**src/rtl/switch_allocator_pkg.sv**
```systemverilog
`default_nettype none
// ============================================================================
// Module      : noc_pkg
// Description : Shared types and constants for the router switch allocator.
//               Port indices, select width and the round-robin step helper.
// Revision    : 1.0 - initial release
// ============================================================================
package noc_pkg;

  localparam int NUM_PORTS = 5;
  localparam int SEL_W     = 3;

  typedef logic [SEL_W-1:0] port_t;

  localparam port_t PORT_N = 3'd0;
  localparam port_t PORT_S = 3'd1;
  localparam port_t PORT_E = 3'd2;
  localparam port_t PORT_W = 3'd3;
  localparam port_t PORT_L = 3'd4;

  // Index reached by stepping 'step' places past 'base' around the ring of ports.
  function automatic port_t rr_next(port_t base, int step);
    return port_t'((int'(base) + step) % NUM_PORTS);
  endfunction

endpackage
`default_nettype wire

```
**src/rtl/switch_allocator_if.sv**
```systemverilog
`default_nettype none
// ============================================================================
// Module      : switch_allocator_if
// Description : Queue-side and crossbar-side signals of the switch allocator.
//   valid_i/dest_x_i/dest_y_i/tail_i : input-queue head status
//   out_ready_i                      : output port can accept a flit
//   pop_req_o                        : one-cycle pop strobe per input queue
//   sel_o/out_valid_o                : crossbar select and valid per output
//   master : environment side (drives queue heads, readies)
//   slave  : allocator side
// Revision    : 1.0 - initial release
// ============================================================================
interface switch_allocator_if
  import noc_pkg::*;
#(
  parameter int COORD_W = 2
);

  logic [NUM_PORTS-1:0]         valid_i;
  logic [NUM_PORTS*COORD_W-1:0] dest_x_i;
  logic [NUM_PORTS*COORD_W-1:0] dest_y_i;
  logic [NUM_PORTS-1:0]         tail_i;
  logic [NUM_PORTS-1:0]         out_ready_i;
  logic [NUM_PORTS-1:0]         pop_req_o;
  logic [NUM_PORTS*SEL_W-1:0]   sel_o;
  logic [NUM_PORTS-1:0]         out_valid_o;

  modport master (
    output valid_i, dest_x_i, dest_y_i, tail_i, out_ready_i,
    input  pop_req_o, sel_o, out_valid_o
  );

  modport slave (
    input  valid_i, dest_x_i, dest_y_i, tail_i, out_ready_i,
    output pop_req_o, sel_o, out_valid_o
  );

endinterface
`default_nettype wire

```
**src/rtl/switch_allocator_rr_arbiter5.sv**
```systemverilog
`default_nettype none
// ============================================================================
// Module      : rr_arbiter5
// Description : Five-input round-robin arbiter for one output port. Winner is
//               combinational; the pointer advances to the winner on a grant.
//   clk, rst   : clock, asynchronous active-low reset
//   req_i      : per-input request for this output
//   tail_i     : per-input tail flag of the head flit
//   ready_i    : output can accept a flit this cycle
//   gnt_idx_o  : winning input index
//   gnt_vld_o  : a grant is made this cycle
// Optional    : SWITCH_ALLOC_WORMHOLE_LOCK_EN adds a per-output packet lock.
// Revision    : 1.0 - initial release
// ============================================================================
module rr_arbiter5
  import noc_pkg::*;
(
  input  logic                 clk,
  input  logic                 rst,
  input  logic [NUM_PORTS-1:0] req_i,
  input  logic [NUM_PORTS-1:0] tail_i,
  input  logic                 ready_i,
  output port_t                gnt_idx_o,
  output logic                 gnt_vld_o
);

  port_t ptr_q, ptr_d;
  port_t w_rr_idx;
  logic  w_rr_vld;

  // Scan from the far end so the nearest requester after ptr_q is the last write.
  always_comb begin
    w_rr_idx = ptr_q;
    w_rr_vld = 1'b0;
    for (int k = NUM_PORTS; k >= 1; k--) begin
      if (req_i[rr_next(ptr_q, k)]) begin
        w_rr_idx = rr_next(ptr_q, k);
        w_rr_vld = 1'b1;
      end
    end
  end

`ifdef SWITCH_ALLOC_WORMHOLE_LOCK_EN
  logic  lock_q, lock_d;
  port_t lk_idx_q, lk_idx_d;

  always_comb begin
    ptr_d    = ptr_q;
    lock_d   = lock_q;
    lk_idx_d = lk_idx_q;
    if (lock_q) begin
      // Mid-packet: only the owning input may use this output.
      gnt_idx_o = lk_idx_q;
      gnt_vld_o = ready_i & req_i[lk_idx_q];
      if (gnt_vld_o && tail_i[lk_idx_q]) begin
        lock_d = 1'b0;
        ptr_d  = lk_idx_q;
      end
    end else begin
      gnt_idx_o = w_rr_idx;
      gnt_vld_o = ready_i & w_rr_vld;
      if (gnt_vld_o) begin
        ptr_d = w_rr_idx;
        if (!tail_i[w_rr_idx]) begin
          lock_d   = 1'b1;
          lk_idx_d = w_rr_idx;
        end
      end
    end
  end

  always_ff @(posedge clk or negedge rst) begin
    if (!rst) begin
      ptr_q    <= PORT_L;
      lock_q   <= 1'b0;
      lk_idx_q <= PORT_N;
    end else begin
      ptr_q    <= ptr_d;
      lock_q   <= lock_d;
      lk_idx_q <= lk_idx_d;
    end
  end
`else
  logic w_unused_tail;
  assign w_unused_tail = ^tail_i;

  assign gnt_idx_o = w_rr_idx;
  assign gnt_vld_o = ready_i & w_rr_vld;
  assign ptr_d     = gnt_vld_o ? w_rr_idx : ptr_q;

  always_ff @(posedge clk or negedge rst) begin
    if (!rst) begin
      ptr_q <= PORT_L;
    end else begin
      ptr_q <= ptr_d;
    end
  end
`endif

endmodule
`default_nettype wire

```
**src/rtl/switch_allocator.sv**
```systemverilog
`default_nettype none
// ============================================================================
// Module      : switch_allocator
// Description : XY-routed switch allocator for a 5-port router. Routes each
//               queue head, arbitrates per output round-robin and issues
//               registered pop strobes and crossbar select/valid.
//   clk, rst : clock, asynchronous active-low reset
//   bus      : switch_allocator_if.slave (queue heads, readies, pops, selects)
// Optional    : SWITCH_ALLOC_WORMHOLE_LOCK_EN holds an output for a whole
//               packet until its tail flit is granted.
// Revision    : 1.0 - initial release
// ============================================================================
module switch_allocator
  import noc_pkg::*;
#(
  parameter int COORD_W = 2,
  parameter int X_ADDR  = 0,
  parameter int Y_ADDR  = 0
)(
  input  logic               clk,
  input  logic               rst,
  switch_allocator_if.slave  bus
);

  localparam logic [COORD_W-1:0] c_x_addr = COORD_W'(X_ADDR);
  localparam logic [COORD_W-1:0] c_y_addr = COORD_W'(Y_ADDR);

  logic [NUM_PORTS-1:0]  pop_q, pop_d;
  logic [NUM_PORTS-1:0]  vld_q, vld_d;
  port_t [NUM_PORTS-1:0] sel_q, sel_d;

  port_t                 w_route [NUM_PORTS];
  logic [NUM_PORTS-1:0]  w_req   [NUM_PORTS];
  port_t                 w_gnt_idx [NUM_PORTS];
  logic [NUM_PORTS-1:0]  w_gnt_vld;

  // Dimension-ordered route: resolve X first, then Y, else deliver locally.
  always_comb begin
    for (int p = 0; p < NUM_PORTS; p++) begin
      w_route[p] = PORT_L;
      if (bus.dest_x_i[p*COORD_W +: COORD_W] > c_x_addr)
        w_route[p] = PORT_E;
      else if (bus.dest_x_i[p*COORD_W +: COORD_W] < c_x_addr)
        w_route[p] = PORT_W;
      else if (bus.dest_y_i[p*COORD_W +: COORD_W] > c_y_addr)
        w_route[p] = PORT_N;
      else if (bus.dest_y_i[p*COORD_W +: COORD_W] < c_y_addr)
        w_route[p] = PORT_S;
    end
  end

  // A just-popped input is masked: its queue head still shows the old flit.
  always_comb begin
    for (int o = 0; o < NUM_PORTS; o++) begin
      for (int p = 0; p < NUM_PORTS; p++) begin
        w_req[o][p] = bus.valid_i[p] & ~pop_q[p] & (w_route[p] == port_t'(o));
      end
    end
  end

  for (genvar o = 0; o < NUM_PORTS; o++) begin : g_arb
    rr_arbiter5 u_arb (
      .clk       (clk),
      .rst       (rst),
      .req_i     (w_req[o]),
      .tail_i    (bus.tail_i),
      .ready_i   (bus.out_ready_i[o]),
      .gnt_idx_o (w_gnt_idx[o]),
      .gnt_vld_o (w_gnt_vld[o])
    );
  end

  // Each input routes to one output, so pops from different outputs never collide.
  always_comb begin
    pop_d = '0;
    vld_d = w_gnt_vld;
    sel_d = sel_q;
    for (int o = 0; o < NUM_PORTS; o++) begin
      if (w_gnt_vld[o]) begin
        pop_d[w_gnt_idx[o]] = 1'b1;
        sel_d[o]            = w_gnt_idx[o];
      end
    end
  end

  always_ff @(posedge clk or negedge rst) begin
    if (!rst) begin
      pop_q <= '0;
      vld_q <= '0;
      sel_q <= '0;
    end else begin
      pop_q <= pop_d;
      vld_q <= vld_d;
      sel_q <= sel_d;
    end
  end

  assign bus.pop_req_o   = pop_q;
  assign bus.out_valid_o = vld_q;
  assign bus.sel_o       = sel_q;

endmodule
`default_nettype wire

```
**src/flat_wrapper.sv**
```systemverilog
// flat-port wrapper written by rule: the top's interface ports become plain ports
module switch_allocator_flat import noc_pkg::*;
#(
  parameter int COORD_W = 2,
  parameter int X_ADDR  = 0,
  parameter int Y_ADDR  = 0
)
  (clk, rst, bus_valid_i, bus_dest_x_i, bus_dest_y_i, bus_tail_i, bus_out_ready_i, bus_pop_req_o, bus_sel_o, bus_out_valid_o);
  switch_allocator_if #(.COORD_W(COORD_W)) bus_i ();
  input  logic clk;
  input  logic rst;
  input wire logic [$bits(bus_i.valid_i)-1:0] bus_valid_i;
  input wire logic [$bits(bus_i.dest_x_i)-1:0] bus_dest_x_i;
  input wire logic [$bits(bus_i.dest_y_i)-1:0] bus_dest_y_i;
  input wire logic [$bits(bus_i.tail_i)-1:0] bus_tail_i;
  input wire logic [$bits(bus_i.out_ready_i)-1:0] bus_out_ready_i;
  output wire logic [$bits(bus_i.pop_req_o)-1:0] bus_pop_req_o;
  output wire logic [$bits(bus_i.sel_o)-1:0] bus_sel_o;
  output wire logic [$bits(bus_i.out_valid_o)-1:0] bus_out_valid_o;
  assign bus_i.valid_i = bus_valid_i;
  assign bus_i.dest_x_i = bus_dest_x_i;
  assign bus_i.dest_y_i = bus_dest_y_i;
  assign bus_i.tail_i = bus_tail_i;
  assign bus_i.out_ready_i = bus_out_ready_i;
  assign bus_pop_req_o = bus_i.pop_req_o;
  assign bus_sel_o = bus_i.sel_o;
  assign bus_out_valid_o = bus_i.out_valid_o;
  switch_allocator #(.COORD_W(COORD_W), .X_ADDR(X_ADDR), .Y_ADDR(Y_ADDR)) u_core (.clk(clk), .rst(rst), .bus(bus_i));
endmodule
```
**config.mk**
```make
export PLATFORM = ihp-sg13g2
export DESIGN_NAME = switch_allocator_flat
export DESIGN_NICKNAME = d
export VERILOG_FILES = /design/src/rtl/switch_allocator_pkg.sv /design/src/rtl/switch_allocator_if.sv /design/src/rtl/switch_allocator_rr_arbiter5.sv /design/src/rtl/switch_allocator.sv /design/src/flat_wrapper.sv
export SDC_FILE = /design/constraint.sdc
export NUM_CORES = 1
export LEC_CHECK = 0
export BUFFER_PORTS_ARGS = -buffer_cell sg13g2_buf_2
export CAP_MARGIN = 15
export CORE_ASPECT_RATIO = 0.5
export CORE_UTILIZATION = 40
export CTS_BUF_LIST = sg13g2_buf_8
export CTS_CLUSTER_DIAMETER = 200
export DETAILED_ROUTE_END_ITERATION = 8
export PLACE_DENSITY_LB_ADDON = 0.3
export SYNTH_ARGS = -nofsm -noshare
export SYNTH_HDL_FRONTEND = slang
export SYNTH_SLANG_ARGS = --single-unit
```
**constraint.sdc**
```tcl
create_clock -name clk -period 2.15 [get_ports clk]
set_input_delay 0.1075 -clock clk [delete_from_list [all_inputs] [get_ports clk]]
set_output_delay 0.1075 -clock clk [all_outputs]
set_load 0.02 [all_outputs]
```
==> results.sh, run 1 <==
export IMPL_outcome="finished, final reports clean"
export IMPL_crit_required_ns=2.17
export IMPL_layout_drive_gt1_share_pct=11.58
export IMPL_clockBufferDepth=2
export IMPL_switching_share_pct=47.24
export IMPL_diodes=0
export IMPL_nNetsFinal=721
export IMPL_ys_warn_count=1
export IMPL_cts_buffers=5
export IMPL_synth_area_leader_cell="dfrbpq_1"
export IMPL_rows=24
export IMPL_fmax_mhz=490.8
export IMPL_path_max_fanout=8
export IMPL_cp_slowest_cell="a221oi_1"
export IMPL_io_buffers=46
export IMPL_seqPwrFrac_pct=22.2
export IMPL_clockRootBuffer="buf_8"
export IMPL_cts_tree="done"
export IMPL_core_area_mm2=0.01685
export IMPL_critPathKind="reg -> reg"
export IMPL_rsz0062_at_grt="yes"
export IMPL_grt_pass1_wl_um=29520
export IMPL_netlist_instances=606
export IMPL_top_usage_layer="Metal2"
export IMPL_ir_worst_vdd_mv=9.378
export IMPL_min_period_over_period_pct=94.76
export IMPL_via_per_inst=7.211
export IMPL_dr_total_vias=4918
export IMPL_crit_buf_inv=1
export IMPL_p_sw_w=0.001734
export IMPL_ys_seq_elements=20
export IMPL_dieArea_mm2=0.02831
export IMPL_worstRegToRegCells=10
export IMPL_reg2reg_to="u_core.bus.pop_req_o[3]"
export IMPL_p_leak_nw=606.8
export IMPL_hpwl_um=15610
export IMPL_drc=0
export IMPL_routedWlPerCell_um=27.41
export IMPL_grt_antenna_before_repair=0
export IMPL_start_util_pct=41.11
export IMPL_maxSlewHeadroom_pct=84.76
export IMPL_metal2_usage_pct=22.82
export IMPL_first_global_vias=4671
export IMPL_worstPathCellList="buf_2, nor2_1, nand4_1, nand4_1, a221oi_1, o21ai_1, or4_1, a221oi_1, nor3_1, or3_1"
export IMPL_ys_flop_type="dfrbpq_1"
export IMPL_ioPinCount=62
export IMPL_syn_avg_cell_area_um2=11.43
export IMPL_p_comb_share_pct=70.7
export IMPL_start_kind="register"
export IMPL_path_clk_slew_ns=0.03
export IMPL_syn_to_final_growth_pct=7.412
export IMPL_worst_pin_slew_ns=0.3822
export IMPL_ys_top_cells_by_count="nand3_1, nor2_1, a21oi_1"
export IMPL_drt_iter0_markers=555
export IMPL_clock_skew_ns=0.001005
export IMPL_p_total_w=0.003670
export IMPL_place_congestion=0.5023
export IMPL_postRouteAntennaNets=0
export IMPL_n_fill_cell=1123
export IMPL_fp_dieH_um=128.1
export IMPL_p_clk_share_pct=7.1
export IMPL_globalRouteOverflowTotal=0
export IMPL_final_util_pct=44.15
export IMPL_grt_max_degree=9
export IMPL_clock_latency_ns=0.14
export IMPL_reg2reg_setup_slack_ns=0.11
export IMPL_taps=0
export IMPL_fin_hold_ws_ns=0.1902
export IMPL_wl_um=18700
export IMPL_route_metal3_wl_um=7813
export IMPL_grtUsagemetal4_pct=0.1291
export IMPL_setup_viol=0
export IMPL_grt_use_total_pct=8.775
export IMPL_ctsHtreeMaxLevel=2
export IMPL_cellInternalPower_w=0.001936
export IMPL_metal4_length_um=1408
export IMPL_drv_cap=0
export IMPL_netlist_area_leader_share_pct=14.14
export IMPL_clock_sinks=20
export IMPL_crit_family="simple AND/OR/NAND/NOR gates"
export IMPL_arrival_ns=2.06
export IMPL_hold_buffers=0
export IMPL_drv_slew=0
export IMPL_finalHoldViolCount=0
export IMPL_syn_area_mm2=0.006927
export IMPL_hp_class="in -> async"
export IMPL_rr_startpoint="u_core.g_arb[4].u_arb.ptr_q[0]"
export IMPL_fanout_violations=0
export IMPL_critPathMaxStageDelay_ns=0.30
export IMPL_critPathCaptureType="register"
export IMPL_synth_cell_types=38
export IMPL_p_per_area_mw_per_mm2=493.2
export IMPL_drt_first_pass_iters=5
export IMPL_yosysSeqAreaShare_pct=14.14
export IMPL_grt_metal3_usage_pct=13.11
export IMPL_synth_area_leaders="dfrbpq_1, nand4_1, nand3_1"
export IMPL_metal2Wirelength_um=9239
export IMPL_fin_crit_ns=2.037
export IMPL_die_width_um=221.1
per-layer routing:
| layer | vias up | part of all wire (%) |
|---|---|---|
| Metal2 | 2244 | 49 |
| Metal4 | 20 | 7.5 |
| Metal3 | 287 | 42 |
| Metal1 | 2367 | - |
| Metal5 | - | 1.2 |
state kept, by name, indices dropped and copies added, names as in the netlist:
name                      cells
u_core.bus.sel_o              3
u_core.bus.pop_req_o          5
u_core.g_arb.u_arb.ptr_q      9
u_core.bus.out_valid_o        3
cell families (layout without fill, tap and decap cells):
group	after synthesis	in the layout	synth area share, %
AO/OA/AOI/OAI	150	150	22.94
XOR/XNOR	1	1	0.2095
buffers and inverters	92	161	12.94
flip-flops	20	20	14.14
multiplexers	12	12	4.584
other	1	8	0.1048
AND/OR/NAND/NOR	330	330	45.08
how the worst max path moves through the flow:
stage | from | endpoint | slack (ns) | cells past startpoint
final | u_core.g_arb[4].u_arb.ptr_q[0] | u_core.bus.pop_req_o[3] | 0.11 | 10
after global routing | u_core.g_arb[0].u_arb.ptr_q[0] | u_core.bus.pop_req_o[3] | -0.03 | 11
after CTS | u_core.bus.pop_req_o[0] | u_core.bus.pop_req_o[3] | 0.11 | 11
after detailed placement | bus_dest_x_i[0] | u_core.bus.pop_req_o[3] | 0.12 | 11
after global placement | bus_dest_x_i[0] | u_core.bus.pop_req_o[3] | 0.15 | 11
after floorplan | u_core.bus.pop_req_o[3] | u_core.bus.pop_req_o[3] | 0.49 | 11
timing repair:
item                       4_1_cts  5_1_grt
setup buffers                    0        4
resized for setup                0        2
setup endpoints to repair        0        6
final cells by class:
class | instances | area [µm²] | area share (%)
flip-flops and latches | 20 | 979.8 | 13.17
multi-input cells | 493 | 5049 | 67.86
tie cells | 8 | 58.06 | 0.7803
repair buffers | 136 | 1121 | 15.07
clock buffers | 5 | 117.9 | 1.585
inverters | 20 | 114.3 | 1.536
per-stage QoR:
stage	worst slack (ns)	TNS, ns	instances	instance area (µm²)
finish	0.1126	0	682	7441
global route	-0.03084	-0.04150	682	7441
CTS	0.1140	0	678	7405
detailed placement	0.1243	0	673	7287
global placement	0.1501	0	673	7287
floorplan	0.4936	0	613	6978
cells in the final DEF, fill, tap and decap left out, drive strengths merged, types with 19 or more instances in the layout:
master | netlist | final
nand2b | 20 | 20
a21o | 23 | 23
a21oi | 49 | 49
inv | 20 | 20
buf | 72 | 141
nor3 | 19 | 19
dfrbpq | 20 | 20
o21ai | 42 | 42
or2 | 20 | 20
nand3 | 50 | 50
nor2 | 58 | 58
nand2 | 43 | 43
nand4 | 48 | 48
a221oi | 22 | 22
power by group through the flow:
| stage | combinational, W | sequential [W] | clock [W] |
|---|---|---|---|
| finish | 0.00259 | 0.000816 | 0.000261 |
| global route | 0.00285 | 0.000836 | 0.000279 |
| CTS | 0.00252 | 0.000819 | 0.000264 |
| detailed placement | 0.00250 | 0.000822 | 0 |
| global placement | 0.00249 | 0.000822 | 0 |
| floorplan | 0.00197 | 0.000793 | 0 |
(Power assumes the default switching activity.)
==> inputs of run 2 (changes only) <==
GPL_TIMING_DRIVEN = 0   (was unset)
PLACE_DENSITY_LB_ADDON = unset   (was 0.3)
==> run 2 against run 1 <==
Net effect: clock power is essentially flat; non-clock buffer count is 53 higher; power rose by 11%; routed wire length grew 13%; utilization rose by 4.5 points; critical path depth stayed put; critical path type unchanged; largest cell class unchanged; largest power group unchanged.
==> results.sh, run 2 (synthesis gave the netlist of run 1 again) <==
export IMPL_p_clk_share_pct=6.4
export IMPL_p_sw_w=0.001884
export IMPL_start_kind="register"
export IMPL_die_width_um=221.1
export IMPL_largest_register="u_core.g_arb.u_arb.ptr_q"
export IMPL_largest_reg_flops=9
export IMPL_worstPathCellList="nand2b_2, nor3_1, a21oi_1, a221oi_1, buf_2, nand2b_1, a21o_1, o21ai_1, a221oi_1, or3_1"
export IMPL_grt_max_degree=9
export IMPL_diodes=0
export IMPL_min_period_over_period_pct=96.79
export IMPL_dieArea_mm2=0.02831
export IMPL_io_buffers=46
export IMPL_tns_ns=0
export IMPL_fp_dieH_um=128.1
export IMPL_outcome="finished, final reports clean"
export IMPL_min_from="bus_out_ready_i[0]"
export IMPL_start_util_pct=41.11
export IMPL_regArea_um2=983.4
export IMPL_metal4_length_um=2079
export IMPL_critPathMaxStageDelay_ns=0.42
export IMPL_critPathCaptureType="register"
export IMPL_fin_crit_ns=2.081
export IMPL_maxSlewHeadroom_pct=81.30
export IMPL_hold_depth=5
export IMPL_fanout_violations=0
export IMPL_fin_hold_ws_ns=0.2500
export IMPL_layout_drive_gt1_share_pct=19.46
export IMPL_rr_startpoint="u_core.bus.pop_req_o[2]"
export IMPL_clock_latency_ns=0.14
export IMPL_nNetsFinal=774
export IMPL_reg2reg_setup_slack_ns=0.07
export IMPL_hp_class="in -> reg"
export IMPL_first_global_vias=4769
export IMPL_multi_input_area_mm2=0.005098
export IMPL_p_leak_nw=577.1
export IMPL_reg2reg_to="u_core.bus.pop_req_o[3]"
export IMPL_core_area_mm2=0.01685
export IMPL_grt_use_total_pct=9.568
export IMPL_arrival_ns=2.10
export IMPL_route_metal3_wl_um=8812
export IMPL_via_per_inst=7.063
export IMPL_globalRouteOverflowTotal=0
export IMPL_grt_antenna_before_repair=0
export IMPL_mostFrequentLayoutCells="buf_1, buf_2, nand3_1, nor2_1"
export IMPL_place_congestion=0.5214
export IMPL_metal2Wirelength_um=10050
export IMPL_hpwl_um=16910
export IMPL_ioPinCount=62
export IMPL_cellInternalPower_w=0.002193
export IMPL_cts_buffers=5
export IMPL_p_per_area_mw_per_mm2=497.4
export IMPL_postRouteAntennaNets=0
export IMPL_finalHoldViolCount=0
export IMPL_syn_to_final_growth_pct=18.36
export IMPL_worst_pin_slew_ns=0.4689
export IMPL_ir_worst_vdd_mv=3.648
export IMPL_cts_tree="done"
export IMPL_clock_skew_ns=0.0008303
export IMPL_drv_slew=0
export IMPL_drt_iter0_markers=731
export IMPL_crit_required_ns=2.17
export IMPL_p_comb_share_pct=74.7
export IMPL_seqPwrFrac_pct=18.8
export IMPL_clockBufferDepth=2
export IMPL_path_clk_slew_ns=0.03
export IMPL_rows=24
export IMPL_clockRootBuffer="buf_8"
export IMPL_dr_total_vias=5191
export IMPL_clock_sinks=20
export IMPL_critPathKind="reg -> reg"
export IMPL_crit_top_cell="a221oi_1"
export IMPL_taps=0
export IMPL_switching_share_pct=46.21
export IMPL_drv_cap=0
export IMPL_drt_first_pass_iters=5
export IMPL_ctsHtreeMaxLevel=2
export IMPL_design_area_mm2=0.008199
export IMPL_n_fill_cell=1066
export IMPL_routedWlPerCell_um=28.64
export IMPL_worstRegToRegCells=10
export IMPL_p_total_w=0.004078
export IMPL_min_to="u_core.bus.pop_req_o[1]"
export IMPL_cp_slowest_cell="nor3_1"
export IMPL_fmax_mhz=480.5
export IMPL_path_max_fanout=6
export IMPL_placed_cell_area_mm2=0.007700
export IMPL_drc=0
export IMPL_setup_viol=0
export IMPL_wl_um=21050
export IMPL_grt_pass1_wl_um=32040
## run 2: cell types whose count changed in the layout (fill, tap and decap cells not counted), sizes merged
cell	delta
buf	+53
## run 2: final cells by class
class | count | share of cell area (%)
multi-input combinational | 493 | 62.18
timing repair buffer | 118 | 12.64
sequential | 20 | 11.99
buffer | 71 | 9.648
clock buffer | 5 | 1.438
inverter | 20 | 1.394
tie | 8 | 0.7081
## run 2: through the flow
step / util [%] / setup slack [ns] / instances
2_1_floorplan: - / 0.4936 / 613
3_3_place_gp: 43.88 / 0.1382 / 659
3_5_place_dp: 45.69 / -0.1946 / 701
4_1_cts: 46.88 / 0.001589 / 714
5_1_grt: 48.65 / -0.04112 / 735
6_report: 48.65 / 0.06903 / 735
## run 2: layer usage
layer   global-route usage [%]  vias up  part of all wire (%)
Metal5                       0        -                  0.51
Metal4                  0.5487       19                   9.9
Metal3                   14.65      373                    42
Metal2                   24.32     2325                    48
Metal1                       -     2474                     -
## run 2: repair_timing
| item | 4_1_cts | 5_1_grt |
|---|---|---|
| pin swaps | 6 | 19 |
| hold buffers | 0 | 0 |
| resized for setup | 6 | 35 |
| endpoints found under the hold margin | 0 | 0 |
| endpoints found under the setup margin | 8 | 15 |
| setup buffers | 8 | 22 |
## run 2: worst max path at each step
stage                                         startpoint                       to  depth (start not counted)
after floorplan                  u_core.bus.pop_req_o[3]  u_core.bus.pop_req_o[3]                         11
after global placement    u_core.g_arb[2].u_arb.ptr_q[0]  u_core.bus.pop_req_o[1]                         10
after detailed placement         u_core.bus.pop_req_o[0]  u_core.bus.pop_req_o[1]                         13
after CTS                        u_core.bus.pop_req_o[0]  u_core.bus.pop_req_o[3]                         13
after global routing             u_core.bus.pop_req_o[0]  u_core.bus.pop_req_o[3]                         14
final                            u_core.bus.pop_req_o[2]  u_core.bus.pop_req_o[3]                         10
## run 2: power groups by stage
| stage | logic [W] | registers (W) | clock network, W |
|---|---|---|---|
| global placement | 0.00264 | 0.000767 | 0 |
| floorplan | 0.00197 | 0.000793 | 0 |
| global route | 0.00331 | 0.000779 | 0.000284 |
| CTS | 0.00283 | 0.000765 | 0.000269 |
| finish | 0.00305 | 0.000769 | 0.000263 |
| detailed placement | 0.00276 | 0.000769 | 0 |
## run 2: critical path: cells and delay by family (launching register included)
kind                   cells  cell delay, ns
AND/OR/NAND/NOR            4            0.83
AO/OA/AOI/OAI              5            0.82
flip-flops                 1            0.19
buffers and inverters      1            0.14
==> inputs of run 3 (changes only) <==
BUFFER_PORTS_ARGS = unset   (was -buffer_cell sg13g2_buf_2)
DONT_BUFFER_PORTS = 1   (was unset)
==> run 3 against run 2 <==
Net effect: power down 2.4%; hold slack worse by 0.18 ns; cell count down 6.1%; worst setup slack better by 0.034 ns; register-to-register slack better by 0.03 ns; sequential cell count unchanged; critical path depth up 4; die area unchanged; largest cell class unchanged; largest power group unchanged.
==> results.sh, run 3 (synthesis gave the netlist of run 1 again) <==
export IMPL_outcome="finished, final reports clean"
export IMPL_largest_reg_flops=9
export IMPL_ioPinCount=62
export IMPL_drv_cap=0
export IMPL_crit_buf_inv=5
export IMPL_drv_slew=0
export IMPL_clock_latency_ns=0.14
export IMPL_cts_buffers=5
export IMPL_core_area_mm2=0.01685
export IMPL_place_congestion=0.5147
export IMPL_place_ws_ns=-0.2577
export IMPL_critPathMaxStageDelay_ns=0.25
export IMPL_clock_sinks=20
export IMPL_min_period_over_period_pct=95.20
export IMPL_clock_skew_ns=0.001786
export IMPL_metal4_length_um=2507
export IMPL_route_metal3_wl_um=8687
export IMPL_drt_first_pass_iters=6
export IMPL_crit_top_cell="nand3_1"
export IMPL_dr_total_vias=5221
export IMPL_cp_slowest_cell="or4_1"
export IMPL_p_leak_nw=605.3
export IMPL_taps=0
export IMPL_path_clk_slew_ns=0.03
export IMPL_arrival_ns=2.06
export IMPL_fmax_mhz=488.6
export IMPL_drc=0
export IMPL_setup_viol=0
export IMPL_ir_worst_vdd_mv=6.460
export IMPL_start_util_pct=41.11
export IMPL_first_global_vias=4849
export IMPL_die_width_um=221.1
export IMPL_via_per_inst=7.567
export IMPL_finalHoldViolCount=0
export IMPL_diodes=0
export IMPL_fanout_violations=0
export IMPL_syn_to_final_growth_pct=12.86
export IMPL_p_per_area_mw_per_mm2=509.0
export IMPL_cts_tree="done"
export IMPL_path_max_fanout=8
export IMPL_critPathCaptureType="register"
export IMPL_hpwl_um=16650
export IMPL_wl_um=20880
export IMPL_clockRootBuffer="buf_8"
export IMPL_hold_buffers=0
export IMPL_n_fill_cell=1052
export IMPL_worst_pin_slew_ns=0.3841
export IMPL_largest_register="u_core.g_arb.u_arb.ptr_q"
export IMPL_grt_pass1_wl_um=32240
export IMPL_globalRouteOverflowTotal=0
export IMPL_postRouteAntennaNets=0
export IMPL_fp_dieH_um=128.1
export IMPL_start_kind="register"
export IMPL_nNetsFinal=729
export IMPL_io_buffers=0
export IMPL_rsz0062_at_grt="yes"
export IMPL_final_common_cell="buf_1"
export IMPL_layout_drive_gt1_share_pct=15.07
export IMPL_fin_crit_ns=2.047
export IMPL_dieArea_mm2=0.02831
export IMPL_grt_use_total_pct=9.666
export IMPL_routedWlPerCell_um=30.26
export IMPL_grt_antenna_before_repair=0
export IMPL_worstPathCellList="nor2b_2, buf_8, buf_16, buf_4, nand4_1, buf_1, nand3_1, a22oi_1, and4_1, or4_1, a221oi_1, buf_2, nand3b_1, nand3_1"
export IMPL_critPathKind="reg -> reg"
export IMPL_metal2Wirelength_um=9583
export IMPL_rows=24
export IMPL_fin_hold_ws_ns=0.06679
export IMPL_grt_max_degree=21
export IMPL_maxSlewHeadroom_pct=84.68
export IMPL_final_setup_worst_slack_ns=0.1033
export IMPL_mostFrequentLayoutCells="buf_1, nand3_1, nor2_1"
export IMPL_clockBufferDepth=2
export IMPL_hp_class="in -> async"
export IMPL_crit_required_ns=2.17
export IMPL_drt_iter0_markers=702
export IMPL_ctsHtreeMaxLevel=2
export IMPL_crit_family="simple AND/OR/NAND/NOR gates"
[run 3: cell count changes in the layout (fill, tap and decap cells not counted), sizes merged]
cell and delta:
buf -45
[run 3: worst paths after layout]
kind                                    startpoint                              to  slack, ns  depth (start not counted)
min in group clk                bus_out_ready_i[0]         u_core.bus.pop_req_o[1]       0.18                          4
setup reg to reg           u_core.bus.pop_req_o[3]         u_core.bus.pop_req_o[2]       0.10                         14
hold / removal                                 rst  u_core.g_arb[2].u_arb.ptr_q[1]       0.07                          0
hold reg to reg                u_core.bus.sel_o[8]             u_core.bus.sel_o[8]       0.37                          2
setup / recovery           u_core.bus.pop_req_o[3]         u_core.bus.pop_req_o[2]       0.10                         14
max in group asynchronous                      rst  u_core.g_arb[0].u_arb.ptr_q[1]       2.06                          0
[run 3: cell type report]
class                      count  area (µm²)  area share, %
clock buffer                   5       117.9          1.508
inverter                      20       116.1          1.485
multi-input combinational    493        5080          64.98
tie                            8       58.06         0.7426
timing repair buffer          73       696.7          8.912
buffer                        71       762.0          9.747
sequential                    20       987.0          12.62
[run 3: worst reg2reg max path, stage delays in order (launching register included)]
cell,delay [ns]
dfrbpq_2,0.22
nor2b_2,0.07
buf_8,0.10
buf_16,0.07
buf_4,0.11
nand4_1,0.21
buf_1,0.13
nand3_1,0.05
a22oi_1,0.14
and4_1,0.13
or4_1,0.25
a221oi_1,0.19
buf_2,0.13
nand3b_1,0.08
nand3_1,0.04
[run 3: timing repair]
action,4_1_cts,5_1_grt
pin swaps,8,19
setup endpoints to repair,12,14
setup buffers,8,26
hold endpoints to repair,0,0
gates resized for setup,14,34
[run 3: power by group]
part	total, W	switching [W]	internal, W
clock	0.000264	0.0000926	0.000171
sequential	0.000819	0.0000969	0.000722
combinational	0.00290	0.00166	0.00124
[run 3: metal layers]
metal   vias to the layer above  global-route usage (%)  part of all wire [%]
Metal5                        -                       0                  0.48
Metal4                       13                  0.8877                    12
Metal3                      474                   14.62                    42
Metal2                     2350                   24.47                    46
Metal1                     2384                       -                     -
[run 3: per-stage QoR]
stage               total power, W  instance area (µm²)  instances  TNS [ns]  util [%]
floorplan                 0.002763                 6978        613         0         -
global placement          0.003324                 6978        613         0     41.41
detailed placement        0.003433                 7261        652    -1.774     43.09
CTS                       0.003778                 7484        665         0     44.41
global route              0.004262                 7818        690  -0.02715     46.39
finish                    0.003980                 7818        690         0     46.39
